### src/rtl/syn_m_sched.sv
// syn_m_sched: epoch scheduler locking to GPS PPS, with microsecond holdover and fail-over.
// Optional pps_out pulse output is enabled by defining SYN_M_SCHED_PPS_OUT_EN.
module syn_m_sched #(
   parameter int SEC_US      = 1000000,
   parameter int TOL_US      = 100,
   parameter int SYNC_US     = 1000,
   parameter int INFO_DLY_US = 10,
   parameter int HOLD_MAX    = 60
) (
   input  logic       clk_sys,
   input  logic       rst,
   input  logic       pluse_us,
   input  logic       gps_pluse,
   input  logic       info_busy,
   input  logic       ovr_clr,
   output logic       fire_sync,
   output logic       fire_info,
   output logic       locked,
   output logic       holdover,
   output logic       fail,
   output logic       gps_err,
   output logic       info_ovr,
`ifdef SYN_M_SCHED_PPS_OUT_EN
   output logic       pps_out,
`endif
   output logic [1:0] state_dbg
);

   localparam int SW = (SYNC_US > 1) ? $clog2(SYNC_US) : 1;
   localparam int IW = (INFO_DLY_US > 1) ? $clog2(INFO_DLY_US) : 1;
   localparam int HW = $clog2(HOLD_MAX + 1);

   localparam logic [19:0] WIN_LO     = 20'(SEC_US - TOL_US);
   localparam logic [19:0] WIN_HI     = 20'(SEC_US + TOL_US);
   localparam logic [19:0] EPOCH_LAST = 20'(SEC_US - 1);
   localparam logic [19:0] SUB_LIM    = 20'(SEC_US - SYNC_US);
   localparam logic [19:0] US_MAX     = 20'hFFFFF;
   localparam logic [SW-1:0] SUB_LAST  = SW'(SYNC_US - 1);
   localparam logic [IW-1:0] INFO_LAST = IW'(INFO_DLY_US - 1);
   localparam logic [HW-1:0] HOLD_LAST = HW'(HOLD_MAX - 1);

   typedef enum logic [1:0] {
      ST_IDLE = 2'd0,
      ST_LOCK = 2'd1,
      ST_HOLD = 2'd2,
      ST_FAIL = 2'd3
   } state_t;

   state_t         st, st_nxt;
   logic [19:0]    us_cnt;
   logic [SW-1:0]  sub_cnt;
   logic [IW-1:0]  info_cnt;
   logic           info_arm;
   logic [HW-1:0]  hold_cnt, hold_nxt;
   logic           gps_s1, gps_s2, gps_s3, gps_rise;
   logic           win, tick_epoch, sec_fire, err_now;
   logic           sub_wrap, sub_fire, info_hit;

   assign state_dbg = st;

   // gps_pluse is asynchronous: two flops to synchronise, a third for edge detect.
   always_ff @(posedge clk_sys) begin
      if (rst) begin
         gps_s1   <= 1'b0;
         gps_s2   <= 1'b0;
         gps_s3   <= 1'b0;
         gps_rise <= 1'b0;
      end else begin
         gps_s1   <= gps_pluse;
         gps_s2   <= gps_s1;
         gps_s3   <= gps_s2;
         gps_rise <= gps_s2 & ~gps_s3;
      end
   end

   assign win        = (us_cnt >= WIN_LO) && (us_cnt <= WIN_HI);
   assign tick_epoch = pluse_us && (us_cnt == EPOCH_LAST);

   always_comb begin
      st_nxt   = st;
      hold_nxt = hold_cnt;
      sec_fire = 1'b0;
      err_now  = 1'b0;
      case (st)
         ST_IDLE: begin
            if (gps_rise) begin
               sec_fire = 1'b1;
               hold_nxt = '0;
               st_nxt   = ST_LOCK;
            end
         end
         ST_LOCK: begin
            // A GPS edge in the same cycle as the timeout takes priority.
            if (gps_rise && win) begin
               sec_fire = 1'b1;
            end else if (gps_rise) begin
               err_now = 1'b1;
            end else if (us_cnt >= WIN_HI) begin
               sec_fire = 1'b1;
               hold_nxt = HW'(1);
               st_nxt   = (HOLD_MAX <= 1) ? ST_FAIL : ST_HOLD;
            end
         end
         ST_HOLD: begin
            if (gps_rise && win) begin
               sec_fire = 1'b1;
               hold_nxt = '0;
               st_nxt   = ST_LOCK;
            end else begin
               err_now = gps_rise;
               if (tick_epoch) begin
                  sec_fire = 1'b1;
                  hold_nxt = hold_cnt + HW'(1);
                  if (hold_cnt >= HOLD_LAST) st_nxt = ST_FAIL;
               end
            end
         end
         default: begin
            if (gps_rise) begin
               sec_fire = 1'b1;
               hold_nxt = '0;
               st_nxt   = ST_LOCK;
            end else if (tick_epoch) begin
               sec_fire = 1'b1;
            end
         end
      endcase
   end

   assign sub_wrap = (sub_cnt == SUB_LAST);
   assign sub_fire = pluse_us && sub_wrap && !sec_fire && (st != ST_IDLE) && (us_cnt < SUB_LIM);
   assign info_hit = info_arm && pluse_us && (info_cnt == INFO_LAST) && !sec_fire;

   always_ff @(posedge clk_sys) begin
      if (rst) begin
         st       <= ST_IDLE;
         hold_cnt <= '0;
         us_cnt   <= '0;
         sub_cnt  <= '0;
      end else begin
         st       <= st_nxt;
         hold_cnt <= hold_nxt;
         if (sec_fire)                          us_cnt <= '0;
         else if (pluse_us && us_cnt != US_MAX) us_cnt <= us_cnt + 20'd1;
         if (sec_fire)      sub_cnt <= '0;
         else if (pluse_us) sub_cnt <= sub_wrap ? '0 : sub_cnt + SW'(1);
      end
   end

   // info_busy is a plain level from the info transmitter: a strike while busy is dropped and flagged.
   always_ff @(posedge clk_sys) begin
      if (rst) begin
         info_arm  <= 1'b0;
         info_cnt  <= '0;
         fire_info <= 1'b0;
         info_ovr  <= 1'b0;
      end else begin
         if (sec_fire) begin
            info_arm <= 1'b1;
            info_cnt <= '0;
         end else if (info_hit) begin
            info_arm <= 1'b0;
         end else if (info_arm && pluse_us) begin
            info_cnt <= info_cnt + IW'(1);
         end
         fire_info <= info_hit && !info_busy;
         if (info_hit && info_busy) info_ovr <= 1'b1;
         else if (ovr_clr)          info_ovr <= 1'b0;
      end
   end

   always_ff @(posedge clk_sys) begin
      if (rst) begin
         fire_sync <= 1'b0;
         gps_err   <= 1'b0;
         locked    <= 1'b0;
         holdover  <= 1'b0;
         fail      <= 1'b0;
      end else begin
         fire_sync <= sec_fire || sub_fire;
         gps_err   <= err_now;
         locked    <= (st_nxt == ST_LOCK);
         holdover  <= (st_nxt == ST_HOLD);
         fail      <= (st_nxt == ST_FAIL);
      end
   end

`ifdef SYN_M_SCHED_PPS_OUT_EN
   localparam logic [6:0] PPS_LAST = 7'd99;
   logic [6:0] pps_cnt;

   always_ff @(posedge clk_sys) begin
      if (rst) begin
         pps_out <= 1'b0;
         pps_cnt <= '0;
      end else if (sec_fire) begin
         pps_out <= 1'b1;
         pps_cnt <= '0;
      end else if (pps_out && pluse_us) begin
         if (pps_cnt == PPS_LAST) pps_out <= 1'b0;
         else                     pps_cnt <= pps_cnt + 7'd1;
      end
   end
`endif

endmodule

### config.mk
export PLATFORM = asap7
export DESIGN_NAME = syn_m_sched
export DESIGN_NICKNAME = d
export VERILOG_FILES = /design/src/rtl/syn_m_sched.sv
export SDC_FILE = /design/constraint.sdc
export NUM_CORES = 1
export LEC_CHECK = 0
export BUFFER_PORTS_ARGS = -buffer_cell BUFx2_ASAP7_75t_R
export CAP_MARGIN = 40
export CORE_MARGIN = 1
export CORE_UTILIZATION = 55
export CORNER = BC
export DETAILED_ROUTE_END_ITERATION = 8
export PLACE_DENSITY = 0.82
export SLEW_MARGIN = 20
export SYNTH_ARGS = -nofsm -noshare
export SYNTH_HDL_FRONTEND = slang
export SYNTH_SLANG_ARGS = --single-unit
### constraint.sdc
# times in ps, capacitances in fF
create_clock -name clk_sys -period 231 [get_ports clk_sys]
set_input_delay 11.55 -clock clk_sys [delete_from_list [all_inputs] [get_ports clk_sys]]
set_output_delay 11.55 -clock clk_sys [all_outputs]
set_load 5 [all_outputs]
### Word level (Yosys, flattened, before mapping)

Cells that the tools add are included.

| cells by class | value |
|---|---|
| reduce and logical (&&, ||, !) cells | 24 |
| equal/unequal tests | 13 |
| muxes and demuxes | 31 |
| magnitude comparators | 5 |
| bitwise logic cells | 3 |
| $add $sub $neg | 4 |

Operators with widths:

| cell | count |
|---|---|
| >= comparator 20 bit, second input constant | 2 |
| 2-to-1 mux 6 bit | 6 |
| adder 20 x 1 -> 20 bit, second input constant | 1 |
| == test 20 bit, second input constant | 1 |
| less-or-equal comparator 20 bit, second input constant | 1 |
| < comparator 20 bit, second input constant | 1 |
| inequality test 20 bit, second input constant | 1 |
| 2-to-1 mux 2 bit | 7 |
| logical AND 1 bit | 13 |
| 2-to-1 mux 1 bit | 13 |
| one-hot mux 6 bit (2 select lines) | 1 |
| adder 10 x 1 -> 10 bit, second input constant | 1 |
| == test 10 bit, second input constant | 1 |
| 2-to-1 mux 10 bit | 1 |
| adder 6 x 1 -> 6 bit, second input constant | 1 |
| == test 2 bit, second input constant | 3 |
| >= comparator 6 bit, second input constant | 1 |
| inequality test 2 bit, second input constant | 3 |
| nonzero test 2 bit | 3 |
| AND reduction 5 bit | 1 |
| adder 4 x 1 -> 4 bit, second input constant | 1 |
| == test 2 x 1 -> 1 bit, second input constant | 2 |
| == test 4 bit, second input constant | 1 |
| one-hot mux 2 bit (2 select lines) | 1 |
| 11 further kinds | 13 |

| word-level totals | value |
|---|---|
| register bits after elaboration | 54 |
| input port bits | 6 |
| word-level logic and storage cells | 97 |
| output and inout bits | 9 |

### Depth between registers and ports, before layout

Gate-level depths: netlist of run 1.

| logic depth | value |
|---|---|
| depth in word-level cells | 10 |
| mapped depth | 10 |
| mapped depth without buffers | 7 |

### Worst setup path after synthesis of run 1

OpenSTA, ideal clock, no wires.

| timing | value |
|---|---|
| path type | register to register |
| start | reg us_cnt[17] |
| end | reg hold_cnt[2] |
| setup time | 9.1 ps |
| required time | 221.9 ps |
| period minus slack after synthesis | 265.9 ps |
| arrival time | 256.8 ps |
| path slack | -34.9 ps |
| cell stages (with the launch flop) | 9 |
| cell sequence | DFFHQNx1 OR4x2 OR5x1 OR5x1 AO221x1 BUFx6f AND2x4 OA211x2 AO221x2 |

| between the ends | value |
|---|---|
| cells in the longest elaborated chain, start to end | 5 |
| elaborated cells on any way between the ends | 13 |

Ends and longest elaborated chain:

| element | line | RTL |
|---|---|---|
| start: declaration | 50 | `logic [19:0] us_cnt;` |
| start signal: assignment | 144 | `else if (pluse_us && us_cnt != US_MAX) us_cnt <= us_cnt + 20'd1;` |
| >= comparator 20 bit / less-or-equal comparator 20 bit (equally long branches) | 76 | `assign win = (us_cnt >= WIN_LO) && (us_cnt <= WIN_HI);` |
| logical AND 1 bit | 76 |  |
| logical AND 1 bit | 94, 105 |  |
| inequality test 3 bit (no source line) (tied with other cells) | - |  |
| AND reduction 5 bit (no source line) / one-hot mux 6 bit (2 select lines) (equally long branches) | - |  |
| end signal: assignment | 142 | `hold_cnt <= hold_nxt;` |
| end: declaration | 54 | `logic [HW-1:0] hold_cnt, hold_nxt;` |

Parallel ways exist; a longest one is shown, timed or not.
A chain may end at the register's enable or synchronous reset.

### Worst setup path in the final report of run 1

| timing | value |
|---|---|
| start | reg us_cnt[19] |
| end | reg fail |

| between the ends | value |
|---|---|
| cells in the longest elaborated chain, start to end | 6 |
| elaborated cells on any way between the ends | 14 |

Ends and longest elaborated chain:

| element | line | RTL |
|---|---|---|
| >= comparator 20 bit (tied with other cells) | 98 | `end else if (us_cnt >= WIN_HI) begin` |
| 2-to-1 mux 2 bit (tied with other cells) | 98 |  |
| 2-to-1 mux 2 bit (tied with other cells) | 96 | `end else if (gps_rise) begin` |
| 2-to-1 mux 2 bit, on equally long branches | 94, 105 |  |
| one-hot mux 2 bit (2 select lines) * | 84 | `case (st)` |
| == test 2 bit * | 184 | `fail <= (st_nxt == ST_FAIL);` |
| end signal: assignment | 184 |  |
| end: declaration | 20 | `output logic fail,` |

Every way passes the cells marked *; elsewhere a longest branch is shown, timed or not.

==> flow_summary.yaml, run 1 <==
synthesis:
  synth_common_cells: "54 x DFFHQNx1, 32 x AND3x1, 29 x INVx1"
  synth_area_leader_cell: "DFFHQNx1"
  synth.ff_latch_count: 54
  synth_area_um2: 40.7
  synthCells: 310
  ys_warn_count: 1
  synth_area_leaders: "DFFHQNx1 39%, AND3x1 6.9%, OR3x1 4.1%, OA21x2 3.8%, OAI21x1 3.7%"
  seq_area_frac_synth_pct: 38.7
  synth_flop_cell: "DFFHQNx1"
  yosysMostFrequentCell: "DFFHQNx1"
  syn_avg_cell_area_um2: 0.131
  synth.distinct_cells: 33
  syn_nets: 316
  synth_top_area_share_pct: 38.7
  synthArstFlopShare_pct: 0
placed_design:
  place_congestion: 0.527
  dp_hpwl_um: 530
  io_buffers: 14
  place_ws_ps: -26.9
layout:
  final_util_pct: 71.1
  insertedDiodeCount: 0
  fillers: 328
  area_growth_syn_to_layout_pct: 24.7
  nets: 393
  drive_gt1_share_pct: 43.3
timing:
  min_period_ps: 255
  fin_crit_sh_pct: 110
  worst_slew_pin_slew_ps: 57.3
  hold_ws_ps: 2.99
  setup_violations: 45
  tns_ps: -769
  skew_ps: 5.15
  grt_setup_unrepaired: "true"
  maxSlewViolCount: 0
  relSlewSlack_pct: 82.1
  setup_ws_ps: -23.7
  hold_violations: 0
  fmax_mhz: 3930
worst_setup_path:
  critPathLaunchType: "flop"
  path_buf_inv: 1
  cp_cell_sequence: "OR4x2 > OR5x1 > OR5x1 > AO221x2 > BUFx3 > AND4x1 > NOR3x1 > OA21x2"
  crit_path_end_kind: "flop"
  cpMostUsedCell: "OR5x1"
  slowest_delay_ps: 44
  worstSetupPathType: "flop to flop"
  ff2ff_path_depth: 8
  crit_family: "simple AND/OR/NAND/NOR gates"
  crit_required_ps: 269
  worstPathMaxFanout: 6
  slowest_stage: "DFFHQNx1"
  r2r_setup_slack_ps: -24
  crit_arrival_ps: 293
  rr_startpoint: "us_cnt[19]"
  rr_endpoint: "fail"
power:
  p_leak_nw: 37.5
  power.internal_uw: 539
  power_frac_seq_pct: 51.7
  power.density_nw_per_um2: 13800
  clkPwrFrac_pct: 40.1
  switching_share_pct: 22.9
  power_switching_uw: 160
  power_frac_comb_pct: 8.2
  irDropWorstVdd_mv: 4.84
clocking:
  cts.htree.levels: 2
  clock_sinks: 54
  cts_tree: "done"
  cts_buffer_depth: 2
  path_clk_slew_ps: 39
  cts_made_buffers: 5
  clk_latency_ps: 46
  cts-root-buf: "BUFx2"
die:
  dieArea_um2: 112
  boundaryPins: 15
  row_count: 31
  initial_utilization_pct: 57.0
  die_h_um: 10.6
  core_region_area_um2: 71.4
  die_x_um: 10.6
global_route:
  overflow: 0
  globalRouteTotalUtil_pct: 8.42
  grt_pass1_wl_mm: 1.21
  grt_start_max_net_pins: 19
  grt_pass1_vias: 2877
min_path:
  hold_depth: 5
  hold_path_class: "input pin to flop"
  holdCritStartpoint: "info_busy"
  hold_end: "fire_info"
routing:
  ant_nets: 0
  routed_via_density: 6.72
  drt_iter0_markers: 80
  drt-total-wl_um: 734
  drc: 0
  detail_route.first_pass.iterations: 3
  wl_per_cell_um: 1.63
  num_vias: 3022
run_status:
  violations: "setup timing"
  status: "finished with violations"
flow_run:
  cap_violations: 0
-- cells in the final DEF (no fill, tap or decap), types with 3 or more instances in the layout --
master | Yosys | routed
BUFx3 | 2 | 48
AOI21x1 | 8 | 8
OR5x1 | 6 | 6
XOR2x2 | 7 | 7
AND2x2 | 13 | 9
OR2x2 | 13 | 13
INVx1 | 29 | 29
NAND2x1 | 12 | 12
OR4x1 | 10 | 10
AND2x4 | 2 | 6
OR3x1 | 19 | 19
AO221x2 | 2 | 3
NOR3x1 | 4 | 4
AO21x1 | 10 | 10
XNOR2x2 | 6 | 6
NOR2x1 | 15 | 15
BUFx2 | 8 | 28
BUFx6f | 4 | 13
AND4x1 | 5 | 5
OA211x2 | 10 | 10
OAI21x1 | 13 | 13
DFFHQNx1 | 54 | 54
OA21x2 | 15 | 15
AND3x1 | 32 | 31
-- cell families (layout without fill, tap and decap cells) --
| family | Yosys count | count (layout) | share of synthesized area [%] |
|---|---|---|---|
| flip-flops | 54 | 54 | 38.7 |
| XOR/XNOR | 13 | 13 | 5.12 |
| buffers and inverters | 43 | 121 | 6.41 |
| AND/OR/NAND/NOR | 137 | 137 | 32.1 |
| adder cells (fa/ha/maj) | 1 | 1 | 0.322 |
| AO/OA/AOI/OAI | 62 | 62 | 17.4 |
-- registers in the layout (all words and copies together) (netlist names) --
register	cells
gps_rise	1
info_arm	1
gps_err	1
state_dbg	2
info_cnt	4
gps_s2	1
info_ovr	1
fail	1
gps_s1	1
fire_info	1
fire_sync	1
sub_cnt	10
gps_s3	1
hold_cnt	6
us_cnt	20
locked	1
holdover	1
-- routing by layer --
| metal | track usage, % | routed length [um] | vias up |
|---|---|---|---|
| M7 | 0 | 0 | - |
| M6 | 0 | 0 | 0 |
| M5 | 2.19 | 12 | 0 |
| M4 | 1.96 | 56 | 10 |
| M3 | 18.4 | 385 | 133 |
| M2 | 18.0 | 279 | 1646 |
| M1 | - | - | 1233 |
-- area by class of cell --
class                      count  area, um2  share of cell area, %
clock buffer                   7       1.24                   2.44
sequential                    54       15.7                   31.0
multi-input combinational    213       22.6                   44.6
inverter                      29       1.27                   2.50
clock inverter                 1      0.321                  0.632
tap                           62       1.81                   3.56
timing repair buffer          84       7.77                   15.3
-- timing repair --
action | 4_1_cts | 5_1_grt
gates cloned | 1 | 0
setup endpoints to repair | 47 | 49
endpoints found under the hold margin | 12 | 0
hold buffers | 9 | 0
gates resized for setup | 10 | 0
setup buffers | 3 | 3
pin swaps | 16 | 0
-- worst reg2reg max path, delay by kind of cell, from the launching register on --
| family | cells | stage delay (ps) |
|---|---|---|
| DFF | 1 | 44 |
| buffers and inverters | 1 | 18 |
| AOI/OAI and AO/OA | 2 | 52 |
| and+or+nand+nor | 5 | 133 |
-- metrics by stage --
stage               power [mW]  cells  cell area [um2]
CTS                      0.697    447             50.5
finish                   0.699    450             50.8
detailed placement       0.424    426             47.7
floorplan                0.410    310             41.0
global route             0.709    450             50.8
global placement         0.424    426             47.7
-- power by group through the flow --
stage | combinational [mW] | sequential [mW] | clock, mW
2_1_floorplan | 0.0350 | 0.375 | 0
3_3_place_gp | 0.0491 | 0.375 | 0
3_5_place_dp | 0.0496 | 0.375 | 0
4_1_cts | 0.0567 | 0.361 | 0.279
5_1_grt | 0.0589 | 0.362 | 0.288
6_report | 0.0570 | 0.361 | 0.280
-- worst max-delay path by stage --
stage / slack, ps / from / cells after the start / end
2_1_floorplan: -31 / us_cnt[17] / 8 / hold_cnt[2]
3_3_place_gp: -24 / us_cnt[18] / 8 / fail
3_5_place_dp: -27 / us_cnt[18] / 8 / fail
4_1_cts: -23 / us_cnt[17] / 8 / fail
5_1_grt: -30 / us_cnt[17] / 8 / locked
6_report: -24 / us_cnt[19] / 8 / fail
Note: power is estimated with default switching activity, not from simulation.
==> run 2: changes to the inputs <==
--- a/config.mk
+++ b/config.mk
@@ -12,6 +12,7 @@
 export CORNER = BC
 export DETAILED_ROUTE_END_ITERATION = 8
 export PLACE_DENSITY = 0.82
+export REMOVE_ABC_BUFFERS = 1
 export SLEW_MARGIN = 20
 export SYNTH_ARGS = -nofsm -noshare
 export SYNTH_HDL_FRONTEND = slang
==> flow_summary.yaml, run 2 (synthesized netlist as in run 1, its figures left out) <==
routing:
  wl_m4_um: 56
  m2_length_um: 274
  dr_wl_m3_um: 371
  num_vias: 2975
  routed_via_density: 6.70
  drt-total-wl_um: 710
  drt_iter0_markers: 77
  drc: 0
  wl_per_cell_um: 1.60
  detail_route.first_pass.iterations: 4
  ant_nets: 0
placed_design:
  placed_cells: 425
  io_buffers: 14
  place_congestion: 0.540
  place_ws_ps: -32.4
  dp_hpwl_um: 541
worst_setup_path:
  crit_path_end_kind: "flop"
  crit_required_ps: 275
  rr_startpoint: "us_cnt[18]"
  startpoint: "us_cnt[18]"
  critPathLaunchType: "flop"
  crit_arrival_ps: 290
  worstPathMaxFanout: 8
  worstSetupPathType: "flop to flop"
layout:
  nets: 388
  area_growth_syn_to_layout_pct: 20.0
  largest_register: "us_cnt"
  drive_gt1_share_pct: 42.4
  largest_reg_flops: 20
  layout_common_cells: "54 x DFFHQNx1, 46 x BUFx3, 31 x AND3x1, 29 x INVx1, 29 x BUFx2"
  finalNonFillerCells: 444
  insertedDiodeCount: 0
  final_common_cell: "DFFHQNx1"
  reg_top3: "us_cnt: 20 flops, sub_cnt: 10 flops, hold_cnt: 6 flops"
global_route:
  overflow: 0
  grt_pass1_wl_mm: 1.20
  globalRouteTotalUtil_pct: 7.99
  grt_start_max_net_pins: 16
  grt_pass1_vias: 2840
clocking:
  cts_tree: "done"
  cts_buffer_depth: 2
  cts_made_buffers: 5
  clock_sinks: 54
  path_clk_slew_ps: 34
  clk_latency_ps: 42
  cts-root-buf: "BUFx2"
  cts.htree.levels: 2
flow_run:
  cap_violations: 0
run_status:
  status: "finished with violations"
  violations: "setup timing"
min_path:
  holdCritStartpoint: "info_busy"
  hold_path_class: "input pin to flop"
power:
  power.density_nw_per_um2: 11500
  p_leak_nw: 35.3
  irDropWorstVdd_mv: 2.93
  p_total_uw: 565
timing:
  relSlewSlack_pct: 81.9
  setup_violations: 47
  grt_setup_unrepaired: "true"
  setup_ws_ps: -14.0
  fmax_mhz: 4080
  fin_crit_sh_pct: 106
  min_period_ps: 245
  skew_ps: 4.22
  worst_slew_pin_slew_ps: 57.9
  hold_violations: 0
  maxSlewViolCount: 0
die:
  boundaryPins: 15
  row_count: 31
  die_x_um: 10.6
  core_region_area_um2: 71.4
  initial_utilization_pct: 57.0
  dieArea_um2: 112
  die_h_um: 10.6
-- run 2: layout make-up --
type | count | area (um2)
Fill cell | 364 | 22.5
Multi-Input combinational cell | 213 | 22.5
Sequential cell | 54 | 15.7
Timing Repair Buffer | 79 | 7.06
Tap cell | 62 | 1.81
Inverter | 29 | 1.27
Clock buffer | 6 | 0.481
Clock inverter | 1 | 0.0729
-- run 2: worst paths after layout --
check | endpoint | slack [ps] | depth (start not counted)
setup / recovery | us_cnt[17] | -14 | 8
hold / removal | fire_info | 3 | 5
setup reg to reg | us_cnt[17] | -14 | 8
hold reg to reg | gps_s2 | 35 | 1
-- run 2: through the flow --
step	hold slack, ps	instance area, um2	setup TNS, ps	util [%]
final	3.01	48.9	-443	68.5
after global routing	2.14	48.9	-743	68.5
after CTS	0.527	48.8	-398	68.3
after detailed placement	25.4	47.3	-1101	66.2
after global placement	25.3	47.3	-964	66.2
after floorplan	6.28	39.4	-1439	-
-- run 2: timing repair --
item	in CTS	in global routing
setup buffers	2	0
cloned	0	0
gates resized for setup	4	2
pin swaps	13	5
endpoints found under the setup margin	50	47
hold buffers	9	1
hold endpoints to repair	10	1
-- run 2: critical path: stages (launching register included) --
cell and delay, ps:
DFFHQNx1 43, OR4x2 36, OR5x1 30, OR5x1 32, AO221x2 34, OA21x2 23, AND2x4 18, BUFx6f 16
AND2x4 14
-- run 2: layer usage --
metal  share of wire (%)  track usage, %
M7                     0               0
M5                  0.99            1.47
M3                    52            17.4
M2                    39            17.5
M4                   7.9            2.14
M6                     0               0
-- run 2: power breakdown --
part / total [mW] / switching, mW / internal (mW)
sequential: 0.361 / 0.00435 / 0.357
combinational: 0.0522 / 0.0250 / 0.0271
clock: 0.151 / 0.109 / 0.0427
==> run 3: changes to the inputs <==
--- a/config.mk
+++ b/config.mk
@@ -5,13 +5,14 @@
 export SDC_FILE = /design/constraint.sdc
 export NUM_CORES = 1
 export LEC_CHECK = 0
-export BUFFER_PORTS_ARGS = -buffer_cell BUFx2_ASAP7_75t_R
+export BUFFER_PORTS_ARGS = -buffer_cell BUFx3_ASAP7_75t_R
 export CAP_MARGIN = 40
-export CORE_MARGIN = 1
-export CORE_UTILIZATION = 55
+export CORE_MARGIN = 2
+export CORE_UTILIZATION = 57
 export CORNER = BC
+export CTS_BUF_LIST = BUFx2_ASAP7_75t_R
 export DETAILED_ROUTE_END_ITERATION = 8
-export PLACE_DENSITY = 0.82
+export PLACE_DENSITY = 0.84
 export REMOVE_ABC_BUFFERS = 1
 export SLEW_MARGIN = 20
 export SYNTH_ARGS = -nofsm -noshare
==> flow_summary.yaml, run 3 (synthesized netlist as in run 1, its figures left out) <==
layout:
  drive_gt1_share_pct: 42.7
  largest_reg_flops: 20
  fillers: 326
  nets: 389
  layout_common_cells: "62 x BUFx3, 54 x DFFHQNx1, 31 x AND3x1, 29 x INVx1"
  final_util_pct: 72.4
  final-seq-area_um2: 15.7
  insertedDiodeCount: 0
  final_common_cell: "BUFx3"
  multi_input_area_um2: 22.6
  area_growth_syn_to_layout_pct: 20.6
  reg_top3: "us_cnt: 20 flops, sub_cnt: 10 flops, hold_cnt: 6 flops"
  largest_register: "us_cnt"
power:
  clkPwrFrac_pct: 27.2
  p_leak_nw: 35.6
  irDropWorstVdd_mv: 3.59
  power.density_nw_per_um2: 11600
  power_frac_seq_pct: 63.5
  power_frac_comb_pct: 9.4
  switching_share_pct: 24.7
  p_total_uw: 569
  power.internal_uw: 428
  power_switching_uw: 141
routing:
  drt-total-wl_um: 713
  wl_per_cell_um: 1.61
  routed_via_density: 6.59
  drt_iter0_markers: 105
  drc: 0
  detail_route.first_pass.iterations: 4
  ant_nets: 0
  num_vias: 2925
timing:
  skew_ps: 4.80
  fin_crit_sh_pct: 109
  relSlewSlack_pct: 83.3
  worst_slew_pin_slew_ps: 53.4
  tns_ps: -579
  maxSlewViolCount: 0
  setup_violations: 47
  fmax_mhz: 3970
  min_period_ps: 252
  setup_ws_ps: -20.9
  hold_violations: 0
  grt_setup_unrepaired: "true"
die:
  row_count: 30
  dieArea_um2: 155
  core_region_area_um2: 67.8
  die_h_um: 12.5
  die_x_um: 12.5
  boundaryPins: 15
  initial_utilization_pct: 60.1
clocking:
  clk_latency_ps: 43
  cts_buffer_depth: 2
  cts_setup_buffers: 0
  cts_made_buffers: 5
  clock_sinks: 54
  path_clk_slew_ps: 35
  cts-root-buf: "BUFx2"
  cts.htree.levels: 2
  cts_tree: "done"
worst_setup_path:
  cpMostUsedCell: "OR5x1"
  path_buf_inv: 1
  critPathLaunchType: "flop"
  crit_family: "simple AND/OR/NAND/NOR gates"
  cp_cell_sequence: "OR4x2 > OR5x1 > OR5x1 > AO221x2 > BUFx3 > AND4x1 > NOR3x1 > OA21x2"
  slowest_stage: "DFFHQNx1"
  r2r_setup_slack_ps: -21
  crit_required_ps: 267
  slowest_delay_ps: 43
  crit_arrival_ps: 288
  worstPathMaxFanout: 5
  crit_path_end_kind: "flop"
  worstSetupPathType: "flop to flop"
placed_design:
  place_congestion: 0.560
  io_buffers: 14
  dp_hpwl_um: 557
global_route:
  grt_pass1_wl_mm: 1.22
  overflow: 0
  grt_start_max_net_pins: 16
  grt_pass1_vias: 2847
  globalRouteTotalUtil_pct: 5.84
run_status:
  status: "finished with violations"
  violations: "setup timing"
min_path:
  hold_path_class: "input pin to flop"
flow_run:
  cap_violations: 0
[run 3: cell count changes in the layout (fill, tap and decap cells not counted)]
| cell | delta |
|---|---|
| BUFx3 | +16 |
| BUFx2 | -10 |
| AND2x2 | -2 |
| AND2x4 | +2 |
| BUFx4f | -2 |
| BUFx6f | -2 |
[run 3: path summary, 6_finish.rpt]
check | from | cells after the start | to
max reg2reg | us_cnt[18] | 8 | fail
max | us_cnt[18] | 8 | fail
min reg2reg | gps_s3 | 1 | gps_rise
min | info_busy | 5 | fire_info
[run 3: what timing repair did]
action | CTS | global route
gates resized for setup | 5 | 0
endpoints found under the setup margin | 48 | 48
hold buffers | 11 | 1
endpoints found under the hold margin | 13 | 1
pin swaps | 13 | 8
[run 3: layer usage]
metal  wire, um  up-vias  share of wire, %  global-route usage [%]
M6            0        0                 0                       0
M1            -     1225                 -                       -
M5            9        0               1.3                    1.02
M2          281     1573                39                    13.0
M4           52       10               7.3                    1.57
M7            0        -                 0                       0
M3          371      117                52                    12.4
[run 3: through the flow]
stage | cells | area [um2] | worst slack, ps | hold slack [ps]
after floorplan | 296 | 39.4 | -57.4 | 6.28
after global placement | 424 | 47.4 | -22.5 | 24.6
after detailed placement | 424 | 47.4 | -25.8 | 24.7
after CTS | 443 | 49.0 | -20.0 | 0.718
after global routing | 444 | 49.1 | -24.4 | 2.75
final | 444 | 49.1 | -20.9 | 2.54
[run 3: layout make-up]
| class | instances | share of cell area, % |
|---|---|---|
| Timing Repair Buffer | 80 | 14.6 |
| Inverter | 29 | 2.58 |
| Multi-Input combinational cell | 213 | 46.0 |
| Clock inverter | 1 | 0.149 |
| Clock buffer | 7 | 1.04 |
| Tap cell | 60 | 3.56 |
| Sequential cell | 54 | 32.1 |
[run 3: power by group through the flow]
| stage | clock network [mW] | registers [mW] | logic (mW) |
|---|---|---|---|
| after floorplan | 0 | 0.375 | 0.0277 |
| after global placement | 0 | 0.374 | 0.0483 |
| after detailed placement | 0 | 0.375 | 0.0488 |
| after CTS | 0.153 | 0.361 | 0.0528 |
| after global routing | 0.163 | 0.361 | 0.0552 |
| final | 0.155 | 0.361 | 0.0532 |
[run 3: worst reg2reg max path, stage by stage (launching register included)]
cell and delay [ps]:
DFFHQNx1 43, OR4x2 37, OR5x1 35, OR5x1 32, AO221x2 33, BUFx3 18
AND4x1 16, NOR3x1 14, OA21x2 18
